<file path="src/rtl/fixed_priority_arbitor.sv">
// Fixed-priority arbiter: the lowest-indexed asserted request wins.
// Combinational grant for muxing, plus a registered copy with an owner lock.
module fixed_priority_arbitor #(
  parameter  int width = 2,
  localparam int IDX_W = (width > 1) ? $clog2(width) : 1
) (
  input  logic             clk,
  input  logic             rst_x,
  input  logic [width-1:0] i_request,
  input  logic             i_lock,
  output logic [width-1:0] o_grant,
  output logic             o_grant_valid,
  output logic [IDX_W-1:0] o_grant_index,
  output logic [width-1:0] o_grant_q,
  output logic [IDX_W-1:0] o_grant_index_q,
  output logic             o_grant_valid_q
);

  logic [width-1:0] w_grant;
  logic [IDX_W-1:0] w_index;
  logic             w_valid;
  logic             w_hold;

  logic [width-1:0] r_grant_q;
  logic [IDX_W-1:0] r_index_q;
  logic             r_valid_q;

  // Two's-complement trick isolates the lowest set request bit.
  assign w_grant = i_request & (~i_request + width'(1));
  assign w_valid = |i_request;

  always_comb begin
    w_index = '0;
    for (int n = 0; n < width; n++) begin
      if (w_grant[n]) w_index = IDX_W'(n);
    end
  end

  // The current owner keeps the grant only while it is still requesting.
  assign w_hold = i_lock & r_valid_q & (|(i_request & r_grant_q));

  always_ff @(posedge clk or negedge rst_x) begin
    if (!rst_x) begin
      r_grant_q <= '0;
      r_index_q <= '0;
      r_valid_q <= 1'b0;
    end else if (!w_hold) begin
      r_grant_q <= w_grant;
      r_index_q <= w_index;
      r_valid_q <= w_valid;
    end
  end

  assign o_grant         = w_grant;
  assign o_grant_valid   = w_valid;
  assign o_grant_index   = w_index;
  assign o_grant_q       = r_grant_q;
  assign o_grant_index_q = r_index_q;
  assign o_grant_valid_q = r_valid_q;

endmodule

</file>
<file path="config.mk">
export PLATFORM = ihp-sg13g2
export DESIGN_NAME = fixed_priority_arbitor
export DESIGN_NICKNAME = d
export VERILOG_FILES = /design/src/rtl/fixed_priority_arbitor.sv
export SDC_FILE = /design/constraint.sdc
export NUM_CORES = 1
export LEC_CHECK = 0
export BUFFER_PORTS_ARGS = -buffer_cell sg13g2_buf_1
export CAP_MARGIN = 20
export CORE_AREA = 18 18 81 84
export DETAILED_ROUTE_END_ITERATION = 8
export DIE_AREA = 0 0 99 102
export GPL_TIMING_DRIVEN = 0
export SYNTH_ARGS = -nofsm -noshare
export SYNTH_HDL_FRONTEND = slang
export SYNTH_SLANG_ARGS = --single-unit
</file>
<file path="constraint.sdc">
create_clock -name clk -period 1.1 [get_ports clk]
set_input_delay 0.055 -clock clk [delete_from_list [all_inputs] [get_ports clk]]
set_output_delay 0.055 -clock clk [all_outputs]
set_load 0.01 [all_outputs]
</file>
Word-level counts from Yosys, hierarchy flattened
Index checks and enable logic that the tools add are counted. Widths: inputs -> output; s select.

Register bits: 4. Bits of input ports: 5. Output and inout port bits: 8.

Add/subtract/negate cells: 1. Muxes and demuxes: 1. Bitwise gates (word level): 5. Reductions and logical operators: 2.

Operator list (number): $and 2x2->2 (2); $reduce_or 2->1 (2); $add 2x1->2 const B (1); $and 1x1->1 (2); $not 2->2 (1); $mux 1 (1).

Depth between registers and ports, before layout
Word-level depth: 4. Mapped depth: 2.

Least setup slack after synthesis
OpenSTA, ideal clock, no wires.

Kind: reg2reg. Start: register o_grant_index_q (netlist name). End: register r_grant_q[0] (netlist: o_grant_q[0]). Library setup time: 117 ps. Data arrival time: 486 ps. Required time: 983 ps. Setup slack: 497 ps. Cell stages (with the launch flop): 3. Period minus slack after synthesis: 603 ps. Cell sequence: dfrbpq_1 -> nand4_1 -> mux2_1.

RTL lines: to (signal assigned) (line 48) `r_grant_q <= w_grant;`; to (decl) (line 24) `logic [width-1:0] r_grant_q;`.

==> results.py <==
metrics = {
    "timing": {
        "hold_viol_final": 0,
        "relSlewSlack_pct": 95.35,
        "finalSetupViolCount": 0,
        "clock-skew-final_ns": 0.0002560,
        "drv_fanout": 0,
        "holdWs_ns": 0.1094,
        "drv_slew": 0,
        "layout_min_cycle_time_ns": 0.6273,
        "min_period_over_period_pct": 57.02,
        "rsz0062_at_grt": "no",
        "fin_tns_setup_ns": 0,
        "tightest_slew_ns": 0.1166,
        "max_freq_mhz": 1594,
    },
    "floorplan": {
        "core_mm2": 0.004010,
        "start_util_pct": 6.380,
        "fp.dieW_um": 99,
        "taps": 0,
        "rows": 17,
        "die_h_um": 102,
        "io_pins": 13,
        "dieArea_mm2": 0.01010,
    },
    "synth": {
        "syn_inst": 14,
        "synth_top_area_cell": "dfrbpq_1",
        "synthFlopType": "dfrbpq_1",
        "postSynthAreaPerCell_um2": 18.27,
        "ys_seq_elements": 3,
        "yosys.cell_types.count": 8,
        "synth_area_um2": 255.8,
        "syn-num-nets": 19,
        "synth_commonest_cells": "3 x buf_1, 3 x dfrbpq_1, 2 x a21oi_1, 2 x or2_2",
        "yosysTopAreaCellShare_pct": 57.45,
        "yosysWarnings": 1,
        "seq_area_frac_synth_pct": 57.45,
        "synth_area_leaders": "dfrbpq_1 57%, buf_1 8.5%, or2_2 8.5%",
    },
    "grt": {
        "grt_overflow": 0,
        "grt_pass1_wl_um": 1332,
        "antenna_found_initial": 0,
        "grt_util_all_layers_pct": 1.450,
        "grt_pass1_vias": 171,
        "grt_max_degree": 8,
        "grt.metal4_usage_pct": 0,
        "use_metal3_pct": 3.122,
        "top_usage_layer": "Metal3",
        "metal2_usage_pct": 2.586,
    },
    "cts": {
        "cts_root_buffer": "buf_2",
        "clock_latency_ns": 0.14,
        "cts_max_path_buffers": 2,
        "clk_pin_slew_ns": 0.03,
        "cts_hold_buf": 0,
        "cts_tree": "done",
        "ctsResizeCount": 0,
        "post-cts-setup-buffers": 0,
        "cts_sinks": 3,
        "htree_num_levels": 1,
        "cts_made_buffers": 3,
    },
    "min_path": {
        "hold-path-endpoint": "o_grant_index_q",
        "whs_path_depth": 3,
        "holdCritStartpoint": "i_lock",
        "hold_class": "input port to register",
    },
    "final_layout": {
        "area_growth_pct": 46.81,
        "final_util_pct": 9.367,
        "fin_area_um2": 375.6,
        "fillers": 320,
        "n_antenna_cell": 0,
        "nNetsFinal": 36,
        "drive_gt1_share_pct": 16.67,
    },
    "worst_setup_path": {
        "cp_slowest_cell": "dfrbpq_1",
        "crit_required_ns": 1.12,
        "setup.worst_path.start_class": "register",
        "cpPeakStageDelay_ns": 0.21,
        "path_cells": "nand4_1, mux2_1",
        "regToRegStartpoint": "o_grant_index_q",
        "end_kind": "register",
        "arrival_ns": 0.65,
        "worstSetupPathType": "register to register",
        "path_max_fanout": 4,
        "crit_buf_inv": 0,
        "path_delay_family": "flip-flops",
        "reg2reg_depth": 2,
        "r2r_end": "o_grant_q[0]",
        "r2r_setup_slack_ns": 0.47,
    },
    "flow_run": {
        "drv_cap": 0,
    },
    "place": {
        "io_buffers": 12,
        "place.gp.congestion": 0.5282,
        "place_area_um2": 342.9,
    },
    "routing": {
        "first_pass_iters": 2,
        "post_drt_wl_per_cell_um": 26.40,
        "via_per_inst": 5.000,
        "detailroute.via_count": 150,
        "drt_iter0_drc": 3,
        "drcViolationCount": 0,
        "drtAntennaViolNets": 0,
        "drt_wl_total_um": 792,
    },
    "power_and_ir_drop": {
        "peakVddDrop_mv": 1.264,
        "power_density_mw_per_mm2": 740.1,
        "p_leak_nw": 224.5,
    },
    "outcome": {
        "outcome": "complete, no violations",
    },
}
metrics by stage:
stage,worst slack [ns],cells,total power (W)
after floorplan,0.4970,14,0.0001690
after global placement,0.5011,26,0.0001863
after detailed placement,0.4697,26,0.0001880
after CTS,0.4572,30,0.0002813
after global routing,0.4328,30,0.0002989
final,0.4727,30,0.0002780
sequential cells by signal, indices dropped and copies added (netlist names):
signal,count
o_grant_valid_q,1
o_grant_q,1
o_grant_index_q,1
area by class of cell:
cell class | instances | area (um2) | area share (%)
sequential | 3 | 147.0 | 39.13
timing repair buffer | 12 | 87.09 | 23.19
multi-input combinational | 8 | 87.09 | 23.19
clock inverter | 1 | 5.443 | 1.449
buffer | 3 | 21.77 | 5.797
clock buffer | 3 | 27.22 | 7.246
tightest hold or removal path, cell delays in order:
cell and delay [ns]:
buf_1 0.06, nand3_1 0.04, a21oi_1 0.06
cells by family after synthesis:
| family | after synthesis | synth area share [%] |
|---|---|---|
| compound gates | 2 | 7.092 |
| buf+inv | 3 | 8.511 |
| flops | 3 | 57.45 |
| mux | 1 | 7.092 |
| simple gates | 5 | 19.86 |
report_power, final:
group          switching (W)  total [W]  internal (W)
clock              0.0000354  0.0000915     0.0000558
sequential        0.00000407   0.000155      0.000151
combinational      0.0000168  0.0000313     0.0000145
metal layers:
metal   vias to the layer above  part of all wire (%)  wire length [um]
Metal4                        0                     0                 0
Metal2                       71                    34               271
Metal3                        0                    66               520
Metal5                        -                     0                 0
Metal1                       79                     -                 -
layout by cell type (no fill, tap or decap), drive strengths merged:
cell and n:
or2 2, dfrbpq 3, nor2b 1, inv 1, buf 18, nand4 1, a21oi 2, nand3 1
mux2 1
how the worst max path moves through the flow:
stage	start	to	slack [ns]	cells after the start
floorplan	o_grant_index_q	o_grant_q[0]	0.50	2
global placement	o_grant_index_q	o_grant_q[0]	0.50	2
detailed placement	o_grant_index_q	o_grant_q[0]	0.47	2
CTS	o_grant_index_q	o_grant_q[0]	0.46	2
global route	o_grant_index_q	o_grant_q[0]	0.43	2
finish	o_grant_index_q	o_grant_q[0]	0.47	2
No activity file was read; power rests on OpenSTA's default activity.
